--- src/rtl/serial_compare_ctrl.sv ---
// Bit-serial magnitude comparator: accepts an operand pair, walks it MSB-first
// through the gt/eq/lt ripple cell one bit per clock, then holds the result.
module serial_compare_ctrl #(
   parameter int WIDTH      = 32,
   parameter bit EARLY_EXIT = 1'b1
) (
   input  logic             clk,
   input  logic             rst,
   input  logic             in_valid,
   output logic             in_ready,
   input  logic [WIDTH-1:0] a,
   input  logic [WIDTH-1:0] b,
   input  logic             is_signed,
   output logic             out_valid,
   input  logic             out_ready,
   output logic             agtb,
   output logic             aeqb,
   output logic             altb,
   output logic             busy
);

   localparam int IW = $clog2(WIDTH);

   typedef enum logic [1:0] {
      IDLE = 2'd0,
      RUN  = 2'd1,
      DONE = 2'd2
   } state_t;

   state_t           state_reg, state_next;
   logic [WIDTH-1:0] a_reg, a_next;
   logic [WIDTH-1:0] b_reg, b_next;
   logic [IW-1:0]    idx_reg, idx_next;
   logic             gt_reg, gt_next;
   logic             eq_reg, eq_next;
   logic             lt_reg, lt_next;
   logic             agtb_reg, agtb_next;
   logic             aeqb_reg, aeqb_next;
   logic             altb_reg, altb_next;

   logic [WIDTH-1:0] a_load, b_load;
   logic             a_bit, b_bit;
   logic             gt_step, eq_step, lt_step;
   logic             last_step;

   // Flipping both sign bits maps two's-complement order onto unsigned order,
   // so the serial walk never needs to know about signedness.
   genvar gi;
   generate
      for (gi = 0; gi < WIDTH; gi++) begin : g_load
         if (gi == WIDTH - 1) begin : g_msb
            assign a_load[gi] = a[gi] ^ is_signed;
            assign b_load[gi] = b[gi] ^ is_signed;
         end else begin : g_rest
            assign a_load[gi] = a[gi];
            assign b_load[gi] = b[gi];
         end
      end
   endgenerate

   assign a_bit   = a_reg[idx_reg];
   assign b_bit   = b_reg[idx_reg];
   assign gt_step = gt_reg | (eq_reg & a_bit & ~b_bit);
   assign lt_step = lt_reg | (eq_reg & ~a_bit & b_bit);
   assign eq_step = eq_reg & (a_bit ~^ b_bit);

   assign last_step = (idx_reg == '0) || (EARLY_EXIT && !eq_step);

   always_ff @(posedge clk) begin
      if (rst) begin
         state_reg <= IDLE;
         idx_reg   <= '0;
         gt_reg    <= 1'b0;
         eq_reg    <= 1'b1;
         lt_reg    <= 1'b0;
         agtb_reg  <= 1'b0;
         aeqb_reg  <= 1'b0;
         altb_reg  <= 1'b0;
      end else begin
         state_reg <= state_next;
         idx_reg   <= idx_next;
         gt_reg    <= gt_next;
         eq_reg    <= eq_next;
         lt_reg    <= lt_next;
         agtb_reg  <= agtb_next;
         aeqb_reg  <= aeqb_next;
         altb_reg  <= altb_next;
      end
   end

   // Operand shadow registers carry no control meaning, so they skip reset.
   always_ff @(posedge clk) begin
      a_reg <= a_next;
      b_reg <= b_next;
   end

   always_comb begin
      state_next = state_reg;
      a_next     = a_reg;
      b_next     = b_reg;
      idx_next   = idx_reg;
      gt_next    = gt_reg;
      eq_next    = eq_reg;
      lt_next    = lt_reg;
      agtb_next  = agtb_reg;
      aeqb_next  = aeqb_reg;
      altb_next  = altb_reg;

      case (state_reg)
         IDLE: begin
            if (in_valid) begin
               a_next     = a_load;
               b_next     = b_load;
               idx_next   = IW'(WIDTH - 1);
               gt_next    = 1'b0;
               eq_next    = 1'b1;
               lt_next    = 1'b0;
               state_next = RUN;
            end
         end
         RUN: begin
            gt_next = gt_step;
            eq_next = eq_step;
            lt_next = lt_step;
            if (last_step) begin
               agtb_next  = gt_step;
               aeqb_next  = eq_step;
               altb_next  = lt_step;
               state_next = DONE;
            end else begin
               idx_next = idx_reg - IW'(1);
            end
         end
         DONE: begin
            if (out_ready) begin
               state_next = IDLE;
            end
         end
         default: begin
            state_next = IDLE;
         end
      endcase
   end

   assign in_ready  = (state_reg == IDLE);
   assign out_valid = (state_reg == DONE);
   assign busy      = (state_reg == RUN);
   assign agtb      = agtb_reg;
   assign aeqb      = aeqb_reg;
   assign altb      = altb_reg;

endmodule

--- config.mk ---
export PLATFORM = asap7
export DESIGN_NAME = serial_compare_ctrl
export DESIGN_NICKNAME = d
export VERILOG_FILES = /design/src/rtl/serial_compare_ctrl.sv
export SDC_FILE = /design/constraint.sdc
export NUM_CORES = 1
export LEC_CHECK = 0
export BUFFER_PORTS_ARGS = -buffer_cell BUFx4_ASAP7_75t_R
export CAP_MARGIN = 10
export CORE_MARGIN = 1
export CORE_UTILIZATION = 40
export CORNER = TC
export CTS_CLUSTER_DIAMETER = 8
export CTS_CLUSTER_SIZE = 12
export DETAILED_ROUTE_END_ITERATION = 12
export GPL_TIMING_DRIVEN = 0
export HOLD_SLACK_MARGIN = 12.0
export PLACE_DENSITY = 0.67
export SLEW_MARGIN = 40
export SYNTH_ARGS = -nofsm -noshare
export SYNTH_HDL_FRONTEND = slang
export SYNTH_SLANG_ARGS = --single-unit
--- constraint.sdc ---
# times in ps, capacitances in fF
create_clock -name clk -period 650 [get_ports clk]
set_clock_uncertainty 5 [all_clocks]
set_input_delay 130 -clock clk [delete_from_list [all_inputs] [get_ports clk]]
set_output_delay 130 -clock clk [all_outputs]
set_load 1 [all_outputs]
* Word-level counts from Yosys, hierarchy flattened
Cells that the tools add are included.
W data, S select, Z words.
** Storage, ports and cells
- Register bits after elaboration :: 77
- Bits of input ports :: 69
- Output and inout bits :: 6
- Word-level logic and storage cells :: 56
** Cells by class
- $add $sub $neg :: 1
- Order comparisons :: 1
- Equality and inequality tests :: 6
- Mux-type cells :: 16
- Bitwise operators :: 12
- Reductions and logical operators :: 10
** Operators with widths (count)
- $bmux W1 S5 :: 2
- $mux W5 :: 2
- $pmux W5 S2 :: 1
- $lt A5 B6 Y1 const B :: 1
- $mux W2 :: 3
- $pmux W1 S2 :: 3
- $pmux W2 S3 :: 1
- $reduce_and A2 Y1 :: 3
- $reduce_and A3 Y1 :: 2
- $and A1 B1 Y1 :: 5
- $logic_not A5 Y1 :: 1
- $sub A5 B1 Y5 const B :: 1
- $mux W1 :: 4
- $ne A2 B1 Y1 const B :: 2
- $ne A2 B2 Y1 const B :: 2
- $eq A2 B1 Y1 const B :: 1
- $eq A2 B2 Y1 const B :: 1
- $logic_not A2 Y1 :: 1
- $not A1 Y1 :: 2
- $or A1 B1 Y1 :: 2
- $reduce_bool A2 Y1 :: 1
- $xor A1 B1 Y1 :: 2
- $logic_not A1 Y1 :: 1
- $logic_or A1 B1 Y1 :: 1
- $xnor A1 B1 Y1 :: 1

* Logic depth before layout (Yosys ltp)
Gate-level depths: netlist of the first run.
- Depth after elaboration :: 8
- Gate-level depth with buffers :: 11
- Mapped depth without buffers :: 8

* Worst setup path before layout of the first run
OpenSTA, ideal clock, no wires.
- Kind :: register -> register
- Start :: register idx_reg[0]
- End :: register idx_reg[3]
- Arrival time :: 353.4 ps
- Data required time :: 638.2 ps
- Setup slack :: 284.8 ps
- Cell stages (with the launch flop) :: 12
- Buffers on the path :: 3
- Period minus slack after synthesis :: 365.2 ps
- Cell sequence :: DFFHQNx1 > BUFx6f > BUFx12f > AND2x4 > AO211x2 > OA211x2 > OA33x2 > AND4x2 > OR3x1 > BUFx6f > OR4x1 > OA211x2
** Between the ends
- Longest elaborated chain between the ends :: 8
- Elaborated cells on any way between the ends :: 14
- Classes of those cells :: 1 x add/sub; 1 x eq/ne; 6 x mux; 2 x bitwise; 4 x reduce/logical
** Ends and longest elaborated chain
- start, declared :: line 33 : logic [IW-1:0] idx_reg, idx_next;
- start signal, assigned :: line 81 : idx_reg <= idx_next;
- $bmux W1 S5, on equally long branches :: line 61, 62
- $mux W1, on equally long branches :: line 61, 62
- $xnor A1 B1 Y1 :: line 65 : assign eq_step = eq_reg & (a_bit ~^ b_bit);
- $and A1 B1 Y1 :: line 65
- $logic_not A1 Y1 :: line 67 : assign last_step = (idx_reg == '0) || (EARLY_EXIT && !eq_step);
- $logic_or A1 B1 Y1 :: line 67
- $ne A2 B2 Y1 (no line)
- $reduce_and A3 Y1 (no line)
Parallel ways exist; a longest one is shown, timed or not. The select of a mux whose other input is x is not followed.
A chain may end at the register's enable or synchronous reset.

* Final worst setup path of the first run
- Start :: register state_reg[0]
- End :: output port busy
** Between the ends
- Longest elaborated chain between the ends :: 1
** Ends and longest elaborated chain
- start, declared :: line 30 : state_t state_reg, state_next;
- start signal, assigned :: line 80 : state_reg <= state_next;
- $eq A2 B1 Y1 :: line 147 : assign busy = (state_reg == RUN);
- end, declared :: line 19 : output logic busy
Every way passes these cells.

==> results of run 1 <==
-- power groups by stage --
| stage | combinational (mW) | sequential, mW | clock, mW |
|---|---|---|---|
| 2_1_floorplan | 0.307 | 0.299 | 0 |
| 3_3_place_gp | 0.354 | 0.303 | 0 |
| 3_5_place_dp | 0.356 | 0.304 | 0 |
| 4_1_cts | 0.357 | 0.297 | 0.104 |
| 5_1_grt | 0.374 | 0.301 | 0.109 |
| 6_report | 0.357 | 0.297 | 0.103 |
-- stage by stage --
| step | total power [mW] | util [%] | cells | hold WS (ps) |
|---|---|---|---|---|
| after detailed placement | 0.660 | 48.4 | 561 | 60.5 |
| after CTS | 0.759 | 49.9 | 577 | 60.7 |
| after floorplan | 0.605 | - | 404 | 58.6 |
| after global placement | 0.658 | 48.4 | 561 | 60.2 |
| after global routing | 0.783 | 49.9 | 577 | 61.3 |
| final | 0.757 | 49.9 | 577 | 60.8 |
-- per-layer routing --
metal / vias up / wire (µm) / share of wire, % / track usage, %
M1: 1537 / - / - / -
M2: 1928 / 449 / 42 / 17.2
M3: 196 / 459 / 43 / 13.2
M4: 57 / 96 / 9.1 / 2.72
M5: 0 / 54 / 5.1 / 3.58
M6: 0 / 0 / 0 / 0
M7: - / 0 / 0 / 0
-- cells in the mapped netlist --
cell       n  area share [%]
AND2x2    33             5.5
AND2x4     1            0.28
AND3x1     5            0.83
AND4x2     1            0.22
AO211x2    3             1.3
AO21x1    84              14
AO221x1    2            0.55
AO22x1     2            0.50
AOI211x1   1            0.33
AOI21x1    5             1.1
AOI221x1   5             1.9
AOI22x1    4             1.1
BUFx12f    1            0.50
BUFx2     21             2.9
BUFx3      2            0.33
BUFx6f     3            0.83
DFFHQNx1  77              42
INVx1     25             2.1
INVx3      1            0.14
NAND2x1   18             3.0
NOR2x1    59             9.8
NOR3x1     2            0.61
OA211x2   21             4.6
OA21x2     4            0.77
OA33x2     2            0.55
OAI21x1    1            0.22
OR2x2      8             1.3
OR3x1      9             1.5
OR4x1      2            0.39
XNOR2x2    1            0.30
XOR2x2     1            0.30
-- cells by family (layout without fill, tap and decap cells) --
group | Yosys count | in the layout | share of synthesized area [%]
buf+inv | 53 | 142 | 6.75
simple gates | 138 | 138 | 23.3
xor+xnor | 2 | 2 | 0.606
flops | 77 | 77 | 42.4
compound gates | 134 | 134 | 26.9
-- worst paths after layout --
path,start,to,cells after the start
worst max-delay path,state_reg[0]$_SDFFE_PP0P_,busy,4
worst min-delay path,a_reg[19]$_DFFE_PP_,a_reg[19]$_DFFE_PP_,2
worst max register to register,idx_reg[1]$_SDFFE_PP0P_,idx_reg[3]$_SDFFE_PP0P_,9
worst min register to register,a_reg[19]$_DFFE_PP_,a_reg[19]$_DFFE_PP_,2
-- final cells by class --
type	instances	area [µm²]
inverter	26	1.17
multi-input combinational	274	26.9
clock buffer	15	1.92
clock inverter	1	0.0729
tap	84	2.45
timing repair buffer	73	7.45
buffer	27	2.41
sequential	77	22.5
fill	700	65.0
-- tightest hold or removal path, delay by kind of cell (launching register included) --
kind            cells  cell delay (ps)
buf+inv             1               10
compound gates      1               21
flops               1               50
==> qor.yml, run 1 <==
syn2layout_area_growth_pct: 22.5
slowest_stage: "DFFHQNx1"
via_count: 3718
ctsResizeCount: 0
placed_cell_area_um2: 62.8
dieArea_um2: 182
gp_congestion: 0.566
most-common-layout-cells: "AO21x1 (84), BUFx4 (82), DFFHQNx1 (77)"
power_switching_share_pct: 34.0
die_w_um: 13.5
clk_pin_slew_worst_paths_ps: 23
crit_type: "reg -> out"
end_kind: "output pin"
cts_setup_buffers: 0
layout_commonest_cell: "AO21x1"
outcome: "finished clean"
regToRegSetupSlack_ps: 253
synth_cell_types: 31
clock_latency_ps: 65
clock_sinks: 77
diodes: 0
grt_util_all_layers_pct: 7.42
fin_ws_ps: 242
drc: 0
drv_cap: 0
hp-class: "reg -> reg"
peakVddDrop_mv: 2.44
drtAntennaViolNets: 0
setup_viol: 0
routed_wl_um: 1060
p_leak_nw: 53.8
finalCriticalPeriod_ps: 408
cp-start-kind: "flip-flop"
viasPerCell: 6.44
grt_pass1_vias: 3666
nets: 557
relSlewSlack_pct: 75.5
ys_seq_area_share_pct: 42.4
route.detailed.wl_per_inst_um: 1.84
place_hpwl_um: 805
core_um2: 130
cts_inserted_buffers: 9
avgSynthCellArea_um2: 0.131
power_frac_comb_pct: 47.2
fin_area_um2: 64.8
start_util_pct: 40.8
clock-root-buffer: "BUFx4"
pwr-share-seq_pct: 39.2
die_height_um: 13.5
p_switching_uw: 257
syn_area_um2: 52.9
dr.pass1.iters: 4
grt_max_degree: 13
yosys_warnings: 1
p_clk_share_pct: 13.6
intPower_uw: 499
rsz0062_at_grt: "false"
portBuffers: 73
power_density_mw_per_mm2: 11700
period_share_pct: 62.8
rows: 42
synth_seq_cells: 77
slew_violations: 0
crit_path_frequent_cell: "INVx1"
cp.arrival_ps: 273
post-place-ws_ps: 257
crit_fanout: 9
h-tree-depth: 3
cp_top_family: "buffers and inverters"
drive_gt1_share_pct: 38.9
clk_path_buf_depth: 2
tightest_slew_ps: 78.4
cts_tree: "done"
clock.fmax_ghz: 2.45
fin_tns_setup_ps: 0
io_pins: 75
drtIter0Drc: 91
crit_required_ps: 515
syn_inst: 404
grt_pass1_wl_um: 1680
ctsHoldBuffers: 0
cpPeakStageDelay_ps: 66
overflow: 0
final_hold_viol_count: 0
crit_chain: "INVx1 -> NAND2x1 -> INVx1 -> BUFx4"
syn_nets: 473
cp_num_buf_inv: 3
Power figures use the tool's default switching activity.
==> run 2: changes to the inputs <==
--- a/config.mk
+++ b/config.mk
@@ -5,6 +5,7 @@
 export SDC_FILE = /design/constraint.sdc
 export NUM_CORES = 1
 export LEC_CHECK = 0
+export ABC_AREA = 1
 export BUFFER_PORTS_ARGS = -buffer_cell BUFx4_ASAP7_75t_R
 export CAP_MARGIN = 10
 export CORE_MARGIN = 1
@@ -15,7 +16,7 @@
 export DETAILED_ROUTE_END_ITERATION = 12
 export GPL_TIMING_DRIVEN = 0
 export HOLD_SLACK_MARGIN = 12.0
-export PLACE_DENSITY = 0.67
+export PLACE_DENSITY = 0.66
 export SLEW_MARGIN = 40
 export SYNTH_ARGS = -nofsm -noshare
 export SYNTH_HDL_FRONTEND = slang
==> constraint.sdc (replaced) <==
# times in ps, capacitances in fF
create_clock -name clk -period 390 [get_ports clk]
set_clock_uncertainty 5 [all_clocks]
set_input_delay 78 -clock clk [delete_from_list [all_inputs] [get_ports clk]]
set_output_delay 78 -clock clk [all_outputs]
set_load 1 [all_outputs]
==> qor.yml, run 2 <==
dieArea_um2: 219  # was 182 µm²
slew_violations: 0  # unchanged
crit_fanout: 10  # was 9
start_util_pct: 40.6  # was 40.8%
period_share_pct: 95.1
ctsHoldBuffers: 0  # unchanged
whs_ps: 34.0  # was 60.8 ps
crit_type: "reg -> reg"  # was reg -> out
drtIter0Drc: 40  # was 91
synth_commonest_cells: "NOR2x1 (108), DFFHQNx1 (77), AOI21x1 (66)"  # was AO21x1 (84), DFFHQNx1 (77), NOR2x1 (59)
regToRegSetupSlack_ps: 19  # was 253 ps
yosys_warnings: 1  # unchanged
fin_util_pct: 48.2  # was 49.9%
viasPerCell: 6.40  # was 6.44
dr.pass1.iters: 2  # was 4
syn_area_um2: 65.7  # was 52.9 µm²
h-tree-depth: 3  # unchanged
post-place-ws_ps: 19.9  # was 257 ps
outcome: "finished clean"  # unchanged
wl_m4_um: 92  # was 96 µm
fin_ws_ps: 19.0  # was 242 ps
clock_latency_ps: 65  # about the same
drc: 0  # unchanged
finalPower_mw: 1.70  # was 757 µW
place_hpwl_um: 1010  # was 805 µm
cts_tree: "done"  # unchanged
r2r_end: "idx_reg[2]$_SDFFE_PP0P_"  # was idx_reg[3]$_SDFFE_PP0P_
synth_seq_cells: 77  # unchanged
syn2layout_area_growth_pct: 18.6  # was 22.5%
grt_pass1_wl_um: 2160  # was 1680 µm
ctsResizeCount: 0  # unchanged
yosysTopAreaCellShare_pct: 34.2  # was 42.4%
relSlewSlack_pct: 75.5  # about the same
drv_cap: 0  # unchanged
hp-class: "in -> reg"  # was reg -> reg
clk_pin_slew_worst_paths_ps: 25  # was 23 ps
hold_depth: 2  # unchanged
p_leak_nw: 64.1  # was 53.8 nW
syn_inst: 541  # was 404
synth_top_area_cell: "DFFHQNx1"  # unchanged
gp_congestion: 0.546  # was 0.566
rows: 47  # was 42
tightest_slew_ps: 78.4  # about the same
clk_path_buf_depth: 2  # unchanged
grt_pass1_vias: 4579  # was 3,666
grt_util_all_layers_pct: 7.94  # was 7.42%
setup_viol: 0  # unchanged
routed_wl_um: 1330  # was 1060 µm
die_w_um: 14.8  # was 13.5 µm
core_um2: 162  # was 130 µm²
cp-startpoint: "idx_reg[0]$_SDFFE_PP0P_"  # was state_reg[0]$_SDFFE_PP0P_
rsz0062_at_grt: "false"  # unchanged
synth_cell_types: 25  # was 31
clock.fmax_ghz: 2.70
clock_sinks: 77  # unchanged
ys_seq_area_share_pct: 34.2  # was 42.4%
via_count: 4632  # was 3,718
crit_required_ps: 436  # was 515 ps
cts_inserted_buffers: 9  # unchanged
nets: 694  # was 557
final_hold_viol_count: 0  # unchanged
cp-endpoint: "idx_reg[2]$_SDFFE_PP0P_"  # was busy
diodes: 0  # unchanged
grt_max_degree: 13  # unchanged
ys_top_cells_by_area: "DFFHQNx1 (34%), NOR2x1 (14%), AOI21x1 (12%), OAI21x1 (9.4%), AO21x1 (8.5%)"  # was DFFHQNx1 (42%), AO21x1 (14%), NOR2x1 (9.8%), AND2x2 (5.5%), OA211x2 (4.6%)
layout_commonest_cell: "NOR2x1"  # was AO21x1
drive_gt1_share_pct: 22.1  # was 38.9%
io_pins: 75  # unchanged
route.detailed.wl_per_inst_um: 1.83  # was 1.84 µm
m3_length_um: 633  # was 459 µm
syn_nets: 610  # was 473
cp.arrival_ps: 417  # was 273 ps
most-common-layout-cells: "NOR2x1 (108), BUFx4 (82), DFFHQNx1 (77)"  # was AO21x1 (84), BUFx4 (82), DFFHQNx1 (77)
wl_m2_um: 544  # was 449 µm
overflow: 0  # unchanged
power_density_mw_per_mm2: 21800  # was 11,700 mW/mm²
rr_worst_depth: 13  # was 9
rr_startpoint: "idx_reg[0]$_SDFFE_PP0P_"  # was idx_reg[1]$_SDFFE_PP0P_
cts_setup_buffers: 0  # unchanged
finalCriticalPeriod_ps: 371
postSynth.asyncResetShare_pct: 0  # unchanged
cp-start-kind: "flip-flop"  # unchanged
portBuffers: 73  # unchanged
synth-main-ff-cell: "DFFHQNx1"  # unchanged
die_height_um: 14.8  # was 13.5 µm
avgSynthCellArea_um2: 0.121  # was 0.131 µm²
fin_tns_setup_ps: 0  # unchanged
end_kind: "flip-flop"  # was output pin
peakVddDrop_mv: 4.44  # was 2.44 mV
clock-root-buffer: "BUFx4"  # unchanged
drtAntennaViolNets: 0  # unchanged
yosysMostFrequentCell: "NOR2x1"  # was AO21x1
-- run 2: cell types whose count changed after synthesis, sizes merged, moves of 5 or more --
| cell | delta |
|---|---|
| OR2 | -8 |
| OAI21 | +52 |
| NAND2 | +33 |
| NAND3 | +8 |
| BUF | +7 |
| INV | +31 |
| AOI21 | +61 |
| NOR2 | +49 |
| AND2 | -31 |
| OA211 | -18 |
| AO21 | -20 |
| AOI221 | -5 |
-- run 2: through the flow --
step | cells | instance area, µm²
after CTS | 724 | 77.9
after detailed placement | 708 | 75.9
after floorplan | 541 | 65.7
after global routing | 724 | 77.9
after global placement | 708 | 75.9
final | 724 | 77.9
-- run 2: layer usage --
metal  vias up  GRT usage, %  part of all wire [%]
M7           -             0                     0
M5           0          3.23                   4.2
M1        1916             -                     -
M4          47          2.44                   6.9
M2        2487          18.2                    41
M3         182          15.0                    48
M6           0             0                     0
-- run 2: worst min path at each step --
stage	slack (ps)	end	start
global placement	54	aeqb$_SDFFE_PP0P_	aeqb$_SDFFE_PP0P_
global route	28	a_reg[30]$_DFFE_PP_	a[30]
detailed placement	54	aeqb$_SDFFE_PP0P_	aeqb$_SDFFE_PP0P_
floorplan	52	aeqb$_SDFFE_PP0P_	aeqb$_SDFFE_PP0P_
finish	34	b_reg[3]$_DFFE_PP_	b[3]
CTS	31	b_reg[3]$_DFFE_PP_	b[3]
-- run 2: cells by family (layout without fill, tap and decap cells) --
kind of cell	count (synthesis)	in the layout	share of synthesized area, %
AO/OA/AOI/OAI	189	189	30.8
AND/OR/NAND/NOR	182	182	25.4
buffers and inverters	91	180	9.15
XOR/XNOR	2	2	0.488
flip-flops	77	77	34.2
-- run 2: area by class of cell --
cell class | instances | area (µm²)
Fill cell | 888 | 83.8
Multi-Input combinational cell | 373 | 37.2
Sequential cell | 77 | 22.5
Timing Repair Buffer | 73 | 7.45
Buffer | 34 | 3.44
Tap cell | 94 | 2.74
Inverter | 57 | 2.57
Clock buffer | 15 | 1.92
Clock inverter | 1 | 0.0729
-- run 2: report_power, final --
group          switching [mW]  internal (mW)
clock                  0.0805         0.0923
sequential              0.106          0.444
combinational           0.590          0.387
-- run 2: worst max-delay path, cell delays in order, from the launching register on --
cell	delay, ps
DFFHQNx1	73
INVx3	26
BUFx6f	31
NAND2x1	16
NAND2x1	12
AOI21x1	17
INVx1	14
AOI21x1	15
OAI21x1	13
NAND2x1	27
NOR2x1	28
NOR3x1	40
OAI21x1	19
AOI21x1	14
==> run 3: changes to the inputs <==
--- a/config.mk
+++ b/config.mk
@@ -16,7 +16,7 @@
 export DETAILED_ROUTE_END_ITERATION = 12
 export GPL_TIMING_DRIVEN = 0
 export HOLD_SLACK_MARGIN = 12.0
-export PLACE_DENSITY = 0.66
+export PLACE_DENSITY = 0.68
 export SLEW_MARGIN = 40
 export SYNTH_ARGS = -nofsm -noshare
 export SYNTH_HDL_FRONTEND = slang
==> constraint.sdc (replaced) <==
# times in ps, capacitances in fF
create_clock -name clk -period 325 [get_ports clk]
set_clock_uncertainty 5 [all_clocks]
set_input_delay 65 -clock clk [delete_from_list [all_inputs] [get_ports clk]]
set_output_delay 65 -clock clk [all_outputs]
set_load 1 [all_outputs]
==> qor.yml, run 3 (same netlist as run 2, synthesis figures left out) <==
clk_path_buf_depth: 2  # unchanged
crit_path_frequent_cell: "OAI21x1"
clock.fmax_ghz: 2.86  # was 2.70 GHz
slowest_stage: "DFFHQNx1"  # unchanged
nFillCells: 892  # was 888
fin_ws_ps: -25.0  # was 19.0 ps
p_clk_share_pct: 10.0  # was 10.2%
end_kind: "flip-flop"  # unchanged
clk_pin_slew_worst_paths_ps: 24  # was 25 ps
cpPeakStageDelay_ps: 73  # about the same
finalPower_mw: 2.12  # was 1.70 mW
grt_pass1_wl_um: 2200  # was 2160 µm
pwr-share-seq_pct: 31.3  # was 32.4%
final_hold_viol_count: 0  # unchanged
power_switching_share_pct: 45.7  # about the same
most-common-layout-cells: "NOR2x1 (103), BUFx4 (82), DFFHQNx1 (77)"  # was NOR2x1 (108), BUFx4 (82), DFFHQNx1 (77)
clock_sinks: 77  # unchanged
p_leak_nw: 66.3  # was 64.1 nW
route.detailed.wl_per_inst_um: 1.84  # was 1.83 µm
start_util_pct: 40.6  # unchanged
crit_fanout: 10  # unchanged
relSlewSlack_pct: 77.7  # was 75.5%
intPower_mw: 1.15  # was 923 µW
cp-start-kind: "flip-flop"  # unchanged
rows: 47  # unchanged
drv_cap: 0  # unchanged
cp_num_buf_inv: 3  # unchanged
syn2layout_area_growth_pct: 21.0  # was 18.6%
power_density_mw_per_mm2: 26700  # was 21,800 mW/mm²
layout_commonest_cell: "NOR2x1"  # unchanged
drtAntennaViolNets: 0  # unchanged
grt_max_degree: 13  # unchanged
setup_viol: 13  # was 0
crit_cells: 13  # unchanged
clock_latency_ps: 65  # about the same
outcome: "finished, violations left"  # was finished clean
cp-startpoint: "idx_reg[0]$_SDFFE_PP0P_"  # unchanged
cp-endpoint: "state_reg[1]$_SDFFE_PP0P_"  # was idx_reg[2]$_SDFFE_PP0P_
rr_startpoint: "idx_reg[0]$_SDFFE_PP0P_"  # unchanged
diodes: 0  # unchanged
die_height_um: 14.8  # unchanged
period_share_pct: 108  # was 95.1%
finalCriticalPeriod_ps: 350  # was 371 ps
viasPerCell: 6.30  # was 6.40
ctsHoldBuffers: 0  # unchanged
via_count: 4602  # was 4,632
drive_gt1_share_pct: 24.2  # was 22.1%
grt_pass1_vias: 4677  # was 4,579
multi_input_area_um2: 37.9  # was 37.2 µm²
crit_type: "reg -> reg"  # unchanged
clock-root-buffer: "BUFx4"  # unchanged
overflow: 0  # unchanged
portBuffers: 73  # unchanged
rr_worst_depth: 13  # unchanged
io_pins: 75  # unchanged
drtIter0Drc: 76  # was 40
tightest_slew_ps: 71.2  # was 78.4 ps
dieArea_um2: 219  # unchanged
violations: "negative setup slack"
crit_chain: "INVx3 -> BUFx12f -> NAND2x1 -> NAND2x1 -> AOI21x1 -> INVx1 -> AOI21x1 -> OAI21x1 -> NAND2x2 -> OAI21x1 -> OAI21x1 -> AND3x1 -> NOR2x1"  # was INVx3 -> BUFx6f -> NAND2x1 -> NAND2x1 -> AOI21x1 -> INVx1 -> AOI21x1 -> OAI21x1 -> NAND2x1 -> NOR2x1 -> NOR3x1 -> OAI21x1 -> AOI21x1
whs_ps: 20.7  # was 34.0 ps
r2r_end: "state_reg[1]$_SDFFE_PP0P_"  # was idx_reg[2]$_SDFFE_PP0P_
nets: 700  # was 694
cts_inserted_buffers: 9  # unchanged
hp-class: "in -> reg"  # unchanged
cp_top_family: "compound AO/OA/AOI/OAI gates"  # was simple AND/OR/NAND/NOR gates
crit_required_ps: 380  # was 436 ps
final-seq-area_um2: 22.5  # unchanged
p_switching_uw: 970  # was 777 µW
dr.pass1.iters: 3  # was 2
gp_congestion: 0.537  # was 0.546
cts_tree: "done"  # unchanged
regToRegSetupSlack_ps: -25  # was 19 ps
h-tree-depth: 3  # unchanged
drc: 0  # unchanged
cp.arrival_ps: 405  # was 417 ps
rsz0062_at_grt: "true"  # was false
place_hpwl_um: 1010  # about the same
core_um2: 162  # unchanged
power_frac_comb_pct: 58.7  # was 57.5%
routed_wl_um: 1340  # was 1330 µm
slew_violations: 0  # unchanged
grt_util_all_layers_pct: 8.12  # was 7.94%
die_w_um: 14.8  # unchanged
peakVddDrop_mv: 5.37  # was 4.44 mV
## run 3: changes by cell type in the layout (fill, tap and decap cells not counted), moves of 2 or more
cell	change
BUFx3	+4
NAND2x2	+2
NOR2x2	+5
NOR2x1	-5
BUFx10	-3
BUFx12f	+2
NAND2x1	-2
## run 3: through the flow
step                util [%]  instance area (µm²)  setup WS, ps  setup TNS (ps)  std cells
CTS                     49.2                 79.5         -23.6            -200        730
floorplan                  -                 66.1         -3.64           -23.4        541
global placement        47.2                 76.3         -36.8            -369        708
finish                  49.2                 79.5         -25.0            -217        730
detailed placement      47.2                 76.3         -38.4            -389        708
global route            49.2                 79.5         -41.2            -426        730
## run 3: power by group through the flow
stage               registers [mW]  logic (mW)  clock network (mW)
floorplan                    0.663        1.05                   0
global placement             0.676        1.19                   0
detailed placement           0.676        1.20                   0
CTS                          0.666        1.25               0.215
global route                 0.675        1.31               0.224
finish                       0.664        1.24               0.213
## run 3: how the worst min path moves through the flow
stage / start / to / slack (ps) / cells after the start
finish: a[19] / a_reg[19]$_DFFE_PP_ / 21 / 2
global route: b[3] / b_reg[3]$_DFFE_PP_ / 15 / 2
CTS: b[4] / b_reg[4]$_DFFE_PP_ / 18 / 2
detailed placement: aeqb$_SDFFE_PP0P_ / aeqb$_SDFFE_PP0P_ / 54 / 1
global placement: aeqb$_SDFFE_PP0P_ / aeqb$_SDFFE_PP0P_ / 55 / 1
floorplan: aeqb$_SDFFE_PP0P_ / aeqb$_SDFFE_PP0P_ / 52 / 1
## run 3: layout make-up
cell class                 instances  area share, %
clock inverter                     1         0.0917
multi-input combinational        373           47.7
timing repair buffer              79           10.1
sequential                        77           28.2
buffer                            34           4.73
clock buffer                      15           2.49
inverter                          57           3.23
tap                               94           3.45
## run 3: worst register-to-register path, stage by stage (launching register included)
cell      delay (ps)
DFFHQNx1          73
INVx3             27
BUFx12f           31
NAND2x1           17
NAND2x1           12
AOI21x1           17
INVx1             14
AOI21x1           14
OAI21x1           17
NAND2x2           22
OAI21x1           24
OAI21x1           30
AND3x1            33
NOR2x1            10
## run 3: repair_timing
action                                 in CTS  in global routing
setup endpoints to repair                  13                 13
pin swaps                                   9                  2
endpoints found under the hold margin       0                  0
setup buffers                               6                  0
resized for setup                           9                  0
## run 3: per-layer routing
metal / wire length, µm / share of wire [%] / vias up / track usage (%)
M7: 0 / 0 / - / 0
M6: 0 / 0 / 0 / 0
M5: 56 / 4.2 / 0 / 2.96
M4: 86 / 6.4 / 48 / 2.77
M3: 641 / 48 / 173 / 15.8
M2: 560 / 42 / 2455 / 18.1
M1: - / - / 1926 / -
